### src/rtl/alu_sequencer_if.sv
// Memory-side handshakes of the sequencer: instruction fetch port and data-memory port.
// Handshake rule: a request stays high until its ack; an ack counts only in a cycle where its request is high.
interface alu_sequencer_if;
   logic       imem_req;
   logic       imem_ack;
   logic [8:0] instr_in;
   logic       dmem_req;
   logic       dmem_we;
   logic       dmem_wsel;
   logic       dmem_ack;

   modport master (
      output imem_req,
      input  imem_ack,
      input  instr_in,
      output dmem_req,
      output dmem_we,
      output dmem_wsel,
      input  dmem_ack
   );

   modport slave (
      input  imem_req,
      output imem_ack,
      output instr_in,
      input  dmem_req,
      input  dmem_we,
      input  dmem_wsel,
      output dmem_ack
   );
endinterface

### src/rtl/alu_sequencer.sv
// Multi-cycle fetch/decode/execute control unit for the 8-bit ALU datapath.
// Owns the PC, the instruction register, the latched less-than flag and the sign-mode bit.
module alu_sequencer #(
   parameter logic [7:0] PC_RESET      = 8'h00,
   parameter logic       SIGN_MODE_DEF = 1'b0
) (
   input  logic            clk,
   input  logic            rst_n,
   input  logic            start,
   alu_sequencer_if.master bus,
   output logic [7:0]      pc,
   output logic [3:0]      alu_opcode,
   output logic            alu_sign,
   output logic            alu_b_imm,
   output logic [7:0]      alu_imm,
   input  logic            alu_lt,
   input  logic            alu_ovf,
   output logic [2:0]      rf_ra,
   output logic [2:0]      rf_rb,
   output logic            rf_we,
   output logic            ovf_we,
   output logic            busy,
   output logic            halted,
   output logic            lt_latched,
   output logic [2:0]      fsm_state
);

   typedef enum logic [2:0] {
      S_IDLE   = 3'd0,
      S_FETCH  = 3'd1,
      S_DECODE = 3'd2,
      S_EXEC   = 3'd3,
      S_MEM    = 3'd4,
      S_WB     = 3'd5,
      S_HALT   = 3'd6
   } state_t;

   localparam logic [3:0] OP_CPF  = 4'b0001;
   localparam logic [3:0] OP_ADD  = 4'b0010;
   localparam logic [3:0] OP_LDR  = 4'b0101;
   localparam logic [3:0] OP_STR  = 4'b0110;
   localparam logic [3:0] OP_STL  = 4'b0111;
   localparam logic [3:0] OP_LT   = 4'b1001;
   localparam logic [3:0] OP_I0   = 4'b1010;
   localparam logic [3:0] OP_I1   = 4'b1011;
   localparam logic [3:0] OP_I2   = 4'b1100;
   localparam logic [3:0] OP_I3   = 4'b1101;
   localparam logic [3:0] OP_HALT = 4'b1110;
   localparam logic [3:0] OP_BR   = 4'b1111;

   state_t     state, state_nxt;
   logic [8:0] ir;
   logic       sign_mode;
   logic [3:0] opc;
   logic [7:0] br_off;
   logic       alu_live;
   logic       imem_req, dmem_req, dmem_we, dmem_wsel;

   assign opc       = ir[8:5];
   assign br_off    = {{3{ir[4]}}, ir[4:0]};
   assign rf_ra     = ir[4:2];
   assign rf_rb     = {1'b0, ir[1:0]};
   assign alu_imm   = {3'b000, ir[4:0]};
   assign alu_sign  = sign_mode;
   assign busy      = (state != S_IDLE) && (state != S_HALT);
   assign halted    = (state == S_HALT);
   assign fsm_state = state;

   assign bus.imem_req  = imem_req;
   assign bus.dmem_req  = dmem_req;
   assign bus.dmem_we   = dmem_we;
   assign bus.dmem_wsel = dmem_wsel;

   // The ALU stays driven through WB so the result and overflow are valid at writeback.
   assign alu_live = ((state == S_EXEC) || (state == S_WB)) && (opc != OP_HALT) && (opc != OP_BR);

   always_ff @(posedge clk) begin
      if (!rst_n) begin
         state <= S_IDLE;
      end else begin
         state <= state_nxt;
      end
   end

   always_ff @(posedge clk) begin
      if (!rst_n) begin
         pc         <= PC_RESET;
         ir         <= '0;
         lt_latched <= 1'b0;
         sign_mode  <= SIGN_MODE_DEF;
      end else begin
         if (state == S_FETCH && bus.imem_ack) ir <= bus.instr_in;
         if (state == S_DECODE && opc != OP_HALT && opc != OP_BR) pc <= pc + 8'd1;
         if (state == S_EXEC) begin
            if (opc == OP_LT)  lt_latched <= alu_lt;
            if (opc == OP_CPF) sign_mode  <= ~sign_mode;
            // Branch target is relative to the branch's own address; PC was not advanced in DECODE.
            if (opc == OP_BR)  pc <= lt_latched ? (pc + br_off) : (pc + 8'd1);
         end
      end
   end

   always_comb begin
      state_nxt  = state;
      imem_req   = 1'b0;
      dmem_req   = 1'b0;
      dmem_we    = 1'b0;
      dmem_wsel  = 1'b0;
      rf_we      = 1'b0;
      ovf_we     = 1'b0;
      alu_opcode = 4'b0000;
      alu_b_imm  = 1'b0;
      if (alu_live) begin
         alu_opcode = opc;
         alu_b_imm  = (opc == OP_I0) || (opc == OP_I1) || (opc == OP_I2) || (opc == OP_I3);
      end
      case (state)
         S_IDLE:   if (start) state_nxt = S_FETCH;
         S_FETCH: begin
            imem_req = 1'b1;
            if (bus.imem_ack) state_nxt = S_DECODE;
         end
         S_DECODE: state_nxt = (opc == OP_HALT) ? S_HALT : S_EXEC;
         S_EXEC: begin
            if (opc == OP_LT || opc == OP_BR)                         state_nxt = S_FETCH;
            else if (opc == OP_LDR || opc == OP_STR || opc == OP_STL) state_nxt = S_MEM;
            else                                                      state_nxt = S_WB;
         end
         S_MEM: begin
            dmem_req  = 1'b1;
            dmem_we   = (opc == OP_STR) || (opc == OP_STL);
            dmem_wsel = (opc == OP_STL);
            if (bus.dmem_ack) state_nxt = (opc == OP_LDR) ? S_WB : S_FETCH;
         end
         S_WB: begin
            rf_we     = 1'b1;
            ovf_we    = alu_ovf && ((opc == OP_ADD) || (opc == OP_I0) || (opc == OP_I1) || (opc == OP_I2));
            state_nxt = S_FETCH;
         end
         S_HALT:   state_nxt = S_HALT;
         default:  state_nxt = S_IDLE;
      endcase
   end

endmodule

### src/flat_wrapper.sv
// flat-port wrapper written by rule: the top's interface ports become plain ports
module alu_sequencer_flat 
#(
   parameter logic [7:0] PC_RESET      = 8'h00,
   parameter logic       SIGN_MODE_DEF = 1'b0
)
  (clk, rst_n, start, pc, alu_opcode, alu_sign, alu_b_imm, alu_imm, alu_lt, alu_ovf, rf_ra, rf_rb, rf_we, ovf_we, busy, halted, lt_latched, fsm_state, bus_imem_req, bus_imem_ack, bus_instr_in, bus_dmem_req, bus_dmem_we, bus_dmem_wsel, bus_dmem_ack);
  alu_sequencer_if bus_i ();
  input  logic clk;
  input  logic rst_n;
  input  logic start;
  output logic [7:0] pc;
  output logic [3:0] alu_opcode;
  output logic alu_sign;
  output logic alu_b_imm;
  output logic [7:0] alu_imm;
  input  logic alu_lt;
  input  logic alu_ovf;
  output logic [2:0] rf_ra;
  output logic [2:0] rf_rb;
  output logic rf_we;
  output logic ovf_we;
  output logic busy;
  output logic halted;
  output logic lt_latched;
  output logic [2:0] fsm_state;
  output wire logic [$bits(bus_i.imem_req)-1:0] bus_imem_req;
  input wire logic [$bits(bus_i.imem_ack)-1:0] bus_imem_ack;
  input wire logic [$bits(bus_i.instr_in)-1:0] bus_instr_in;
  output wire logic [$bits(bus_i.dmem_req)-1:0] bus_dmem_req;
  output wire logic [$bits(bus_i.dmem_we)-1:0] bus_dmem_we;
  output wire logic [$bits(bus_i.dmem_wsel)-1:0] bus_dmem_wsel;
  input wire logic [$bits(bus_i.dmem_ack)-1:0] bus_dmem_ack;
  assign bus_imem_req = bus_i.imem_req;
  assign bus_i.imem_ack = bus_imem_ack;
  assign bus_i.instr_in = bus_instr_in;
  assign bus_dmem_req = bus_i.dmem_req;
  assign bus_dmem_we = bus_i.dmem_we;
  assign bus_dmem_wsel = bus_i.dmem_wsel;
  assign bus_i.dmem_ack = bus_dmem_ack;
  alu_sequencer #(.PC_RESET(PC_RESET), .SIGN_MODE_DEF(SIGN_MODE_DEF)) u_core (.clk(clk), .rst_n(rst_n), .start(start), .bus(bus_i), .pc(pc), .alu_opcode(alu_opcode), .alu_sign(alu_sign), .alu_b_imm(alu_b_imm), .alu_imm(alu_imm), .alu_lt(alu_lt), .alu_ovf(alu_ovf), .rf_ra(rf_ra), .rf_rb(rf_rb), .rf_we(rf_we), .ovf_we(ovf_we), .busy(busy), .halted(halted), .lt_latched(lt_latched), .fsm_state(fsm_state));
endmodule
### config.mk
export PLATFORM = ihp-sg13g2
export DESIGN_NAME = alu_sequencer_flat
export DESIGN_NICKNAME = d
export VERILOG_FILES = /design/src/rtl/alu_sequencer_if.sv /design/src/rtl/alu_sequencer.sv /design/src/flat_wrapper.sv
export SDC_FILE = /design/constraint.sdc
export NUM_CORES = 1
export LEC_CHECK = 0
export ABC_AREA = 1
export BUFFER_PORTS_ARGS = -buffer_cell sg13g2_buf_2
export CAP_MARGIN = 20
export CORE_MARGIN = 24
export CORE_UTILIZATION = 41
export CTS_CLUSTER_SIZE = 7
export DETAILED_ROUTE_END_ITERATION = 8
export PLACE_DENSITY_LB_ADDON = 0.2
export SLEW_MARGIN = 15
export SYNTH_ARGS = -nofsm -noshare
export SYNTH_HDL_FRONTEND = slang
export SYNTH_SLANG_ARGS = --single-unit
### constraint.sdc
create_clock -name clk -period 2.5 [get_ports clk]
set_clock_uncertainty 0.1 [all_clocks]
set_input_delay 0.375 -clock clk [delete_from_list [all_inputs] [get_ports clk]]
set_output_delay 0.375 -clock clk [all_outputs]
set_load 0.1 [all_outputs]
-- Word level (Yosys, flattened, before mapping)
Index checks and enable logic that the tools add are counted.
- register bits: 22
- input bits: 16
- output and inout port bits: 40
- logic and storage cells: 75
- muxes and demuxes: 20
- reduce and logical (&&, ||, !) cells: 23
- $add $sub $neg: 2
- bitwise gates (word level): 1
- eq/ne operators: 24
- operator list (operator ; number):
    $mux 8 ; 4
    $eq 4x4->1 const B ; 7
    $pmux 3 s7 ; 1
    $mux 3 ; 6
    $eq 4x3->1 const B ; 3
    $logic_or 1x1->1 ; 11
    $eq 3x3->1 const B ; 3
    $add 8x1->8 const B ; 1
    $add 8x8->8 ; 1
    $mux 1 ; 8
    $ne 4x4->1 const B ; 2
    $logic_and 1x1->1 ; 7
    $eq 3x2->1 const B ; 2
    $ne 2x2->1 const B ; 3
    $eq 4x1->1 const B ; 1
    $eq 4x2->1 const B ; 1
    $mux 4 ; 1
    $reduce_and 2->1 ; 2
    $eq 3x1->1 const B ; 1
    $logic_not 3->1 ; 1
    $ne 3x3->1 const B ; 1
    $reduce_and 3->1 ; 1
    $reduce_bool 3->1 ; 1
    $not 1->1 ; 1

-- Depth between registers and ports, before layout
Gate-level depths: netlist of the first run.
- depth in word-level cells: 6
- gate-level depth with buffers: 12

-- Least setup slack after synthesis of the first run
No wires, ideal clock.
- path kind: reg2out
- start point: register u_core.state[0] (netlist: u_core.fsm_state[0])
- end point: output bus_dmem_wsel
- data arrival time: 2215 ps
- stages on the path, launching flop included: 5
- slack: -190 ps
- path through: dfrbpq_1 > nor2_1 > nand2_1 > nor3_1 > and2_1
- longest elaborated chain between the ends: 2
- ends and longest elaborated chain (element ; line ; RTL):
    start: declaration ; alu_sequencer.sv:51 ; state_t state, state_nxt;
    start signal: assignment ; alu_sequencer.sv:81 ; state <= state_nxt;
    $eq 3x3->1 ; alu_sequencer.sv:117 ; case (state)
    $mux 1 ; alu_sequencer.sv:117 ;
    end: declaration ; flat_wrapper.sv:32 ; output wire logic [$bits(bus_i.dmem_wsel)-1:0] bus_dmem_wsel;
Every way passes these cells.

-- Worst setup path in the final report of the first run
- start point: register u_core.state[2] (netlist: u_core.fsm_state[2])
- end point: output alu_b_imm
- longest elaborated chain between the ends: 5
- ends and longest elaborated chain (element ; line ; RTL):
    $eq 3x2->1 or $eq 3x3->1 (tied branches) ; alu_sequencer.sv:75 ; assign alu_live = ((state == S_EXEC) || (state == S_WB)) && (opc != OP_HALT) && (opc != OP_BR);
    $logic_or 1x1->1 * ; alu_sequencer.sv:75 ;
    $logic_and 1x1->1 * (2 in series) ; alu_sequencer.sv:75 ;
    $mux 1 * ; alu_sequencer.sv:113 ; if (alu_live) begin
    end: declaration ; flat_wrapper.sv:15 ; output logic alu_b_imm;
Every way passes the cells marked *; elsewhere a longest branch is shown, timed or not.

==> results of run 1 <==
-- area by class of cell --
class,count,share of cell area
multi-input cells,164,0.438
flip-flops and latches,22,0.295
repair buffers,58,0.140
inverters,32,0.0526
tie cells,26,0.0516
clock buffers,5,0.0199
clock inverters,2,0.00298
-- state kept, by name, summed over array words and instances, names as in the netlist --
| signal | flops |
|---|---|
| u_core.ir | 9 |
| u_core.pc | 8 |
| u_core.lt_latched | 1 |
| u_core.alu_sign | 1 |
| u_core.fsm_state | 3 |
-- routing by layer --
metal	vias up	global-route usage	share of wire
Metal5	-	0	0
Metal4	0	0	0.014
Metal3	21	0.0868	0.47
Metal2	667	0.124	0.52
Metal1	903	-	-
-- metrics by stage --
stage	hold slack, ns	total power, mW
floorplan	0.195	0.717
global placement	0.212	0.762
detailed placement	0.222	0.763
CTS	0.235	0.920
global route	0.264	0.953
finish	0.228	0.913
-- final timing paths --
check	start	slack (ns)	cells past startpoint	to
worst min-delay path	u_core.alu_sign	0.23	2	u_core.alu_sign
worst max register to register	u_core.pc[0]	1.09	11	u_core.pc[7]
worst max-delay path	u_core.fsm_state[2]	0.83	6	alu_b_imm
worst min register to register	u_core.alu_sign	0.23	2	u_core.alu_sign
-- report_power, final --
part / total, mW / internal (mW) / switching (mW)
Clock: 0.157 / 0.0762 / 0.0806
Combinational: 0.236 / 0.0488 / 0.187
Sequential: 0.520 / 0.503 / 0.0173
-- cells in the final DEF (no fill, tap or decap), drive strengths merged --
master | synthesis | layout
xnor2 | 8 | 8
dfrbpq | 22 | 22
nand4 | 1 | 1
a221oi | 2 | 2
nand3b | 3 | 3
nor3 | 10 | 10
nand2 | 32 | 32
and4 | 1 | 1
nor2 | 22 | 22
and3 | 3 | 3
a21o | 1 | 1
xor2 | 6 | 6
inv | 32 | 34
a21oi | 37 | 37
tiehi | 1 | 22
tielo | 1 | 4
buf | 16 | 63
nand3 | 8 | 8
and2 | 4 | 4
o21ai | 26 | 26
-- worst register-to-register path, stage by stage (launching register included) --
cell      delay [ns]
dfrbpq_1        0.27
nand2_2         0.10
nor2_2          0.09
nand2_2         0.08
nor2_2          0.07
and2_1          0.11
nand2_1         0.08
xnor2_1         0.12
a21oi_1         0.09
o21ai_1         0.05
nand2_1         0.06
a21oi_1         0.07
-- logic make-up (layout without fill, tap and decap cells) --
logic type / after synthesis / after routing / share of synthesized area
buffers and inverters: 48 / 97 / 0.104
DFF: 22 / 22 / 0.361
and+or+nand+nor: 84 / 84 / 0.254
AOI/OAI and AO/OA: 66 / 66 / 0.209
xor gates and xnor gates: 14 / 14 / 0.0680
other: 2 / 26 / 0.00486
==> summary.md, run 1 <==
| Metric | Value |
|---|---|
| Status | `complete, no violations` |
| Initial antenna violation count | `0` |
| Overall Global Routing Usage | `0.0517` |
| DR WL Metal4 | `about 90 um` |
| Slew headroom | `0.885` |
| Avg Inst Size Synth | `between 10 and 15 um2` |
| Final core occ | `0.542` |
| Initial DRC Count | `85` |
| CP max stage delay | `about 0.24 ns` |
| Starting Density | `0.443` |
| Multi-input logic area | `~1600 um2` |
| Final period util | `0.666` |
| Finished Cell Area | `roughly 3700 um2` |
| First-pass GRT wire length | `roughly 10000 um` |
| Clock tree buffer depth | `2` |
| Startpoint Class | `register` |
| Num rows | `21` |
| Critical path type | `reg2out` |
| Post-synth top area share | `0.361` |
| Number of diodes | `0` |
| Pwr dens | `around 250 nW/um2` |
| Worst-margin pin slew | `0.287 ns` |
| WL Metal2 | `~3400 um` |
| Post-route ant nets | `0` |
| Count of final setup violators | `0` |
| Class of the worst hold path | `reg2reg` |
| Final hold violation count | `0` |
| Vias per cell | `around 5.1` |
| DR vias | `1591` |
| Ports | `between 50 and 60` |
| Pins Over Slew Limit | `0` |
| Ys flop type | `dfrbpq_1` |
| Die Footprint | `17800 um2` |
| Sequential share of the synthesized area | `0.361` |
| Horiz. Die Dim | `approximately 130 um` |
| Skew-Pair Late Insertion Delay | `between 0.15 and 0.2 ns` |
| Post-CTS setup buffer count | `0` |
| TritonCTS clock tree | `built` |
| Worst Path Buf+Inv | `2` |
| Ranking of synthesized cells by area | `dfrbpq_1 36%, a21oi_1 11%, o21ai_1 7.9%` |
| Yosys synthesis warning count | `1` |
| Peak supply drop | `2.26 mV` |
| Top cells by count, synth | `35 x a21oi_1, 26 x o21ai_1, 24 x inv_1, 22 x dfrbpq_1, 22 x nand2_1` |
| Crit end category | `output port` |
| Dpl hpwl | `around 5500 um` |
| Residual DRC count | `0` |
| Share of cells above drive strength 1 | `0.278` |
| # placed instances | `between 300 and 400` |
| CTS Hold Buffers Added | `0` |
| FILL cells | `approximately 420` |
| Total CTS buffers | `5` |
| Grt ovf | `0` |
| Leakage power total | `205 nW` |
| Largest net degree at the start of global routing | `9` |
| Number of nets in the layout | `between 300 and 400` |
| Max_cap viols | `0` |
| Clock Pin Slew Worst Setup and Hold Paths | `about 0.05 ns` |
| Period minus WS final | `~1.7 ns` |
| Vias in the first global route | `1640` |
| Area Growth Syn to Fin | `22.3%` |
| Total wire length | `between 6000 and 7000 um` |
| Most frequent cell after synthesis | `a21oi_1` |
| Slowest library cell on the worst path | `dfrbpq_1` |
| Setup WS pre-CTS | `about 1.1 ns` |
| CP Cell Sequence | `inv_2, nand2_2, nor2_2, o21ai_1, nor3_2, buf_2` |
| Mapped Cells | `approximately 240` |
| Max FO, Critical Path | `6` |
| Core ar. | `between 6000 and 7000 um2` |
| CTS H-tree lvls | `2` |
| Worst EP required | `about 2.0 ns` |
| RSZ-0062 raised after global routing | `no` |
| IO buf count | `51` |
| Clock Sinks | `22` |
| Routed len/inst | `21.2 um` |
| Synth cell types | `26` |
| Die Y | `between 100 and 150 um` |
| Synthesized cell area | `roughly 3000 um2` |
| Routed wl Metal3 | `slightly above 3000 um` |
| Synth area leader | `dfrbpq_1` |
| Max-fanout violation count | `0` |
| Fin worst setup slack | `around 0.83 ns` |
| Drt pass-1 iters | `4` |
| Clock Tree Root | `buf_4` |
| Worst Path Arrival | `roughly 1.2 ns` |
| Number of synthesized register bits | `22` |
| DP Area | `between 3000 and 4000 um2` |
| Post-cts resize count | `0` |
| Final non-filler cell total | `slightly above 300` |
| CP top delay family | `buffers and inverters` |
| Setup TNS Final | `0 ns` |
| # Taps | `0` |
| Reg area | `roughly 1100 um2` |
| F_max | `between 600 and 700 MHz` |
| Gp weighted congestion | `0.500` |
Power figures use the tool's default switching activity.
==> run 2, diff against run 1 <==
==> constraint.sdc (replaced) <==
create_clock -name clk -period 1.6 [get_ports clk]
set_clock_uncertainty 0.1 [all_clocks]
set_input_delay 0.24 -clock clk [delete_from_list [all_inputs] [get_ports clk]]
set_output_delay 0.24 -clock clk [all_outputs]
set_load 0.1 [all_outputs]
==> run 2 against run 1 <==
Sequential cell count is the same. First-iteration DRC count shrank 1.2%. Cell count grew 0.32%. Sequential share of layout area shrank 0.32 points. Register-to-register slack lost 0.84 ns. Global-route usage is essentially flat. Via count grew 1.8%.
==> summary.md, run 2 (synthesized netlist as in run 1, its figures left out) <==
| Metric | Value |
|---|---|
| Clock Sinks | `22 (unchanged)` |
| Grt ovf | `0 (unchanged)` |
| Final hold violation count | `0 (unchanged)` |
| DR vias | `1619 (+1.8%)` |
| DP Area | `3610 um2 (+1.2%)` |
| Num rows | `21 (unchanged)` |
| Max_cap viols | `0 (unchanged)` |
| Most common cell after layout, fill and taps aside | `buf_2` |
| Number of nets in the layout | `326 (+0.31%)` |
| Total wire length | `6680 um (+2.1%)` |
| Worst-margin pin slew | `0.220 ns (-0.0674 ns)` |
| Overall Global Routing Usage | `0.0521 (+0.000397)` |
| Worst EP required | `1.26 ns (-0.77 ns)` |
| Period minus WS final | `approximately 1.5 ns` |
| Count of final setup violators | `0 (unchanged)` |
| R2r setup slk | `0.25 ns (-0.84 ns)` |
| TritonCTS clock tree | `built` |
| Clock tree buffer depth | `2 (unchanged)` |
| Slew headroom | `0.912 (+0.0269)` |
| Fin worst setup slack | `0.139 ns (-0.695 ns)` |
| Initial antenna violation count | `0 (unchanged)` |
| Max reg flops | `9 (unchanged)` |
| Worst Path Buf+Inv | `3 (+1)` |
| Pwr dens | `387 nW/um2 (+55%)` |
| Crit end category | `output port` |
| Final period util | `0.913` |
| Drt pass-1 iters | `4 (unchanged)` |
| Die Footprint | `17800 um2 (unchanged)` |
| Min-Delay Path Depth | `3 (+1)` |
| Routed len/inst | `21.6 um (+1.8%)` |
| Worst Path Arrival | `1.12 ns (-0.07 ns)` |
| Setup TNS Final | `0 ns (unchanged)` |
| Final non-filler cell total | `310 (+0.32%)` |
| CP top delay family | `buffers and inverters` |
| Share of cells above drive strength 1 | `0.329 (+0.0507)` |
| First-pass GRT wire length | `10300 um (-0.98%)` |
| Horiz. Die Dim | `133 um (unchanged)` |
| Skew-Pair Late Insertion Delay | `0.19 ns (about the same)` |
| Routed wl Metal3 | `3170 um (+4.0%)` |
| Max-fanout violation count | `0 (unchanged)` |
| Startpoint Class | `register` |
| Total power draw | `1.44 mW (+58%)` |
| Max FO, Critical Path | `6 (unchanged)` |
| Setup WS pre-CTS | `0.241 ns (-0.815 ns)` |
| CTS Hold Buffers Added | `0 (unchanged)` |
| CTS H-tree lvls | `2 (unchanged)` |
| Largest reg by FF count | `u_core.ir` |
| Vias per cell | `5.22 (+1.4%)` |
| Ports | `56 (unchanged)` |
| Clock Tree Root | `buf_4` |
| Area Growth Syn to Fin | `24.7%` |
| Die Y | `133 um (unchanged)` |
| Dpl hpwl | `5450 um (-0.14%)` |
| Total CTS buffers | `5 (unchanged)` |
| Status | `complete, no violations` |
| F_max | `approximately 680 MHz` |
| Number of diodes | `0 (unchanged)` |
| WL Metal2 | `3420 um (+0.21%)` |
| Most frequent cells in the layout | `50 x buf_2, 34 x a21oi_1, 26 x inv_1, 26 x o21ai_1` |
| Initial DRC Count | `84 (-1.2%)` |
| CP Cell Sequence | `inv_2, nand2_2, nor2_2, o21ai_1, buf_8, nor3_2, buf_4` |
| CP max stage delay | `0.22 ns (-0.02 ns)` |
| Class of the worst hold path | `in2reg` |
| Clock Pin Slew Worst Setup and Hold Paths | `0.05 ns (about the same)` |
| Crit. path cell count | `7 (+1)` |
| # Taps | `0 (unchanged)` |
| RSZ-0062 raised after global routing | `no` |
| Cell count of the worst reg-to-reg path | `11 (unchanged)` |
| Largest net degree at the start of global routing | `9 (unchanged)` |
| Critical path type | `reg2out` |
| Post-route ant nets | `0 (unchanged)` |
| Core ar. | `6740 um2 (unchanged)` |
| DR WL Metal4 | `99 um (+11%)` |
| Slowest library cell on the worst path | `dfrbpq_2` |
| Finished Cell Area | `3730 um2 (+1.9%)` |
| Max layer used | `Metal4` |
| Peak supply drop | `4.28 mV (+89%)` |
| Residual DRC count | `0 (unchanged)` |
| Pins Over Slew Limit | `0 (unchanged)` |
| Vias in the first global route | `1684 (+2.7%)` |
| # placed instances | `302 (unchanged)` |
| Starting Density | `0.443 (unchanged)` |
| Leakage power total | `197 nW (-3.5%)` |
| Gp weighted congestion | `0.514 (+2.8%)` |
| IO buf count | `51 (unchanged)` |
[run 2: changes by cell type in the layout (fill, tap and decap cells not counted), moves of 5 or more]
cell,before,now
nor2_1,14,7
nor2_2,8,15
dfrbpq_1,22,17
dfrbpq_2,0,5
[run 2: path summary, 6_finish.rpt]
| check | from | end |
|---|---|---|
| max | u_core.fsm_state[2] | alu_b_imm |
| min | bus_instr_in[6] | u_core.ir[6] |
| max reg2reg | u_core.pc[1] | u_core.pc[7] |
| min reg2reg | u_core.alu_sign | u_core.alu_sign |
[run 2: final cells by class]
cell class,instances,area [um2]
Clock buffer,5,72.6
Clock inverter,2,10.9
Fill cell,436,3020
Inverter,32,192
Multi-Input combinational cell,164,1630
Sequential cell,22,1090
Tie cell,26,189
Timing Repair Buffer,59,543
[run 2: through the flow]
step | utilization | hold slack [ns]
after floorplan | - | 0.195
after global placement | 0.536 | 0.212
after detailed placement | 0.536 | 0.214
after CTS | 0.548 | 0.135
after global routing | 0.553 | 0.133
final | 0.553 | 0.144
[run 2: report_power, final]
part,total [mW],switching (mW),internal [mW]
clock network,0.249,0.130,0.119
registers,0.817,0.0280,0.789
logic,0.378,0.296,0.0817
[run 2: metal layers]
| layer | track usage | vias to the layer above |
|---|---|---|
| Metal1 | - | 907 |
| Metal4 | 0 | 0 |
| Metal5 | 0 | - |
| Metal3 | 0.0878 | 15 |
| Metal2 | 0.125 | 697 |
[run 2: what timing repair did]
item                                    4_1_cts  5_1_grt
endpoints found under the setup margin        0        5
setup buffers                                 0        1
gates resized for setup                       0        1
[run 2: worst register-to-register path, stage delays in order, from the launching register on]
cell and delay (ns):
dfrbpq_1 0.25, nand2_2 0.08, nor2_2 0.09, nand2_2 0.08, nor2_2 0.08, and2_1 0.11
nand2_1 0.06, xnor2_1 0.11, a21oi_1 0.09, o21ai_1 0.05, nand2_1 0.06, a21oi_1 0.06
==> run 3, diff against run 2 <==
--- a/config.mk
+++ b/config.mk
@@ -12,7 +12,7 @@
 export CORE_UTILIZATION = 41
 export CTS_CLUSTER_SIZE = 7
 export DETAILED_ROUTE_END_ITERATION = 8
-export PLACE_DENSITY_LB_ADDON = 0.2
+export PLACE_DENSITY = 0.73
 export SLEW_MARGIN = 15
 export SYNTH_ARGS = -nofsm -noshare
 export SYNTH_HDL_FRONTEND = slang
==> run 3 against run 2 <==
Register-to-register slack about the same. Non-clock buffer count shrank 1. Die area unchanged. First-iteration DRC count increased by 43%. Design area shrank 0.19%. Maximum frequency is 1.5% lower. Worst setup slack got worse by 0.022 ns. Combinational power about the same. Sequential power is essentially flat. Critical path type unchanged. Largest power group unchanged.
==> summary.md, run 3 (synthesized netlist as in run 1, its figures left out) <==
| Metric | Value |
|---|---|
| Status | `complete, no violations` |
| Leakage power total | `206 nW (+4.4%)` |
| Clock tree buffer depth | `2 (unchanged)` |
| Pins Over Slew Limit | `0 (unchanged)` |
| Total power draw | `1.44 mW (-0.27%)` |
| Max-fanout violation count | `0 (unchanged)` |
| # Taps | `0 (unchanged)` |
| Min-Delay Path Depth | `3 (unchanged)` |
| Gp weighted congestion | `0.497 (-3.3%)` |
| Clock Pin Slew Worst Setup and Hold Paths | `0.05 ns (about the same)` |
| Grt peak-use layer | `Metal2` |
| GR Util Metal2 | `0.133 (+0.00832)` |
| Period minus WS final | `1.48 ns (+0.0224 ns)` |
| Net switching power | `0.451 mW (-0.72%)` |
| Metal3 usage | `0.0806 (-0.00720)` |
| Combinational group share of total power | `0.261 (about the same)` |
| Share of cells above drive strength 1 | `0.330 (+0.00106)` |
| Ports | `56 (unchanged)` |
| Total wire length | `6500 um (-2.8%)` |
| Max_cap viols | `0 (unchanged)` |
| Sw frac | `0.313 (-0.00143)` |
| Peak supply drop | `3.16 mV (-26%)` |
| Skew-Pair Late Insertion Delay | `0.20 ns (about the same)` |
| Final period util | `0.927 (+0.0140)` |
| Max reg flops | `9 (unchanged)` |
| Final core occ | `0.552 (-0.00108)` |
| First-pass GRT wire length | `10100 um (-1.8%)` |
| Cell count of the worst reg-to-reg path | `10 (-1)` |
| Area Growth Syn to Fin | `24.5%` |
| Routed len/inst | `21.0 um (-2.5%)` |
| Startpoint Class | `register` |
| Crit end category | `output port` |
| IO buf count | `51 (unchanged)` |
| Die Y | `133 um (unchanged)` |
| Horiz. Die Dim | `133 um (unchanged)` |
| Worst Path Arrival | `1.14 ns (+0.02 ns)` |
| Number of nets in the layout | `325 (-0.31%)` |
| Final hold violation count | `0 (unchanged)` |
| Post-route ant nets | `0 (unchanged)` |
| Dpl hpwl | `5390 um (-1.1%)` |
| Largest net degree at the start of global routing | `9 (unchanged)` |
| Slew headroom | `0.912 (about the same)` |
| F_max | `674 MHz (-1.5%)` |
| FILL cells | `392 (-10%)` |
| Most common cell after layout, fill and taps aside | `buf_2` |
| Worst EP required | `1.26 ns (about the same)` |
| RSZ-0062 raised after global routing | `no` |
| Most frequent cells in the layout | `50 x buf_2, 34 x a21oi_1, 26 x inv_1, 26 x o21ai_1` |
| Max FO, Critical Path | `6 (unchanged)` |
| Drt pass-1 iters | `4 (unchanged)` |
| Sequential share of power | `0.568 (+0.002)` |
| Core ar. | `6740 um2 (unchanged)` |
| Die Footprint | `17800 um2 (unchanged)` |
| Largest reg by FF count | `u_core.ir` |
| Clock Sinks | `22 (unchanged)` |
| CTS H-tree lvls | `2 (unchanged)` |
| Setup TNS Final | `0 ns (unchanged)` |
| Count of final setup violators | `0 (unchanged)` |
| Num rows | `21 (unchanged)` |
| GR Util Metal4 | `0 (unchanged)` |
| Initial antenna violation count | `0 (unchanged)` |
| Critical path type | `reg2out` |
| Grt ovf | `0 (unchanged)` |
| Number of diodes | `0 (unchanged)` |
| Pint | `0.989 mW (about the same)` |
| Initial DRC Count | `120 (+43%)` |
| Pwr dens | `387 nW/um2 (about the same)` |
| Overall Global Routing Usage | `0.0519 (-0.000227)` |
| Vias in the first global route | `1645 (-2.3%)` |
| Starting Density | `0.443 (unchanged)` |
| Residual DRC count | `0 (unchanged)` |
| Clock Tree Root | `buf_4` |
| Class of the worst hold path | `in2reg` |
| DR vias | `1594 (-1.5%)` |
| Total CTS buffers | `5 (unchanged)` |
| Vias per cell | `5.16 (-1.2%)` |
| TritonCTS clock tree | `built` |
| Worst-margin pin slew | `0.222 ns (+0.00200 ns)` |
| Clock power frac | `0.171 (about the same)` |
run 3: changes by cell type in the layout (fill, tap and decap cells not counted):
cell	previous run	this run
buf_1	7	6
run 3: layout make-up:
cell class / instances / area [um2] / area share
Clock buffer: 5 / 72.6 / 0.0195
Tie cell: 26 / 189 / 0.0507
Multi-Input combinational cell: 164 / 1630 / 0.439
Inverter: 32 / 192 / 0.0517
Clock inverter: 2 / 10.9 / 0.00293
Timing Repair Buffer: 58 / 535 / 0.144
Sequential cell: 22 / 1090 / 0.292
run 3: path summary, 6_finish.rpt:
check        slack, ns                start           end
max               0.12  u_core.fsm_state[2]     alu_b_imm
min reg2reg       0.22         u_core.pc[0]  u_core.pc[0]
max reg2reg       0.26  u_core.fsm_state[2]  u_core.pc[0]
min               0.14      bus_instr_in[2]  u_core.ir[2]
run 3: power groups by stage:
stage | clock network, mW | registers (mW) | logic, mW
floorplan | 0 | 0.855 | 0.274
global placement | 0 | 0.826 | 0.372
detailed placement | 0 | 0.827 | 0.375
CTS | 0.257 | 0.817 | 0.375
global route | 0.282 | 0.821 | 0.402
finish | 0.246 | 0.817 | 0.376
run 3: critical path: stages, from the launching register on:
cell      delay, ns
dfrbpq_2       0.22
inv_2          0.07
nand2_2        0.08
nor2_2         0.10
o21ai_1        0.11
buf_8          0.11
nor3_2         0.09
buf_4          0.18
run 3: metal layers:
metal / routed length [um] / vias to the layer above
Metal1: - / 905
Metal3: 2850 / 21
Metal5: 0 / -
Metal2: 3550 / 668
Metal4: 94 / 0
run 3: timing repair:
item	4_1_cts	5_1_grt
setup buffers	0	1
hold buffers	0	0
setup endpoints to repair	0	5
resized for setup	0	1
run 3: stage by stage:
step	setup slack, ns	cell area (um2)	hold WS (ns)	std cells
3_3_place_gp	0.279	3610	0.211	301
5_1_grt	0.0354	3720	0.130	309
3_5_place_dp	0.241	3610	0.217	301
6_report	0.116	3720	0.144	309
4_1_cts	0.0166	3690	0.134	308
2_1_floorplan	-0.246	3220	0.195	260
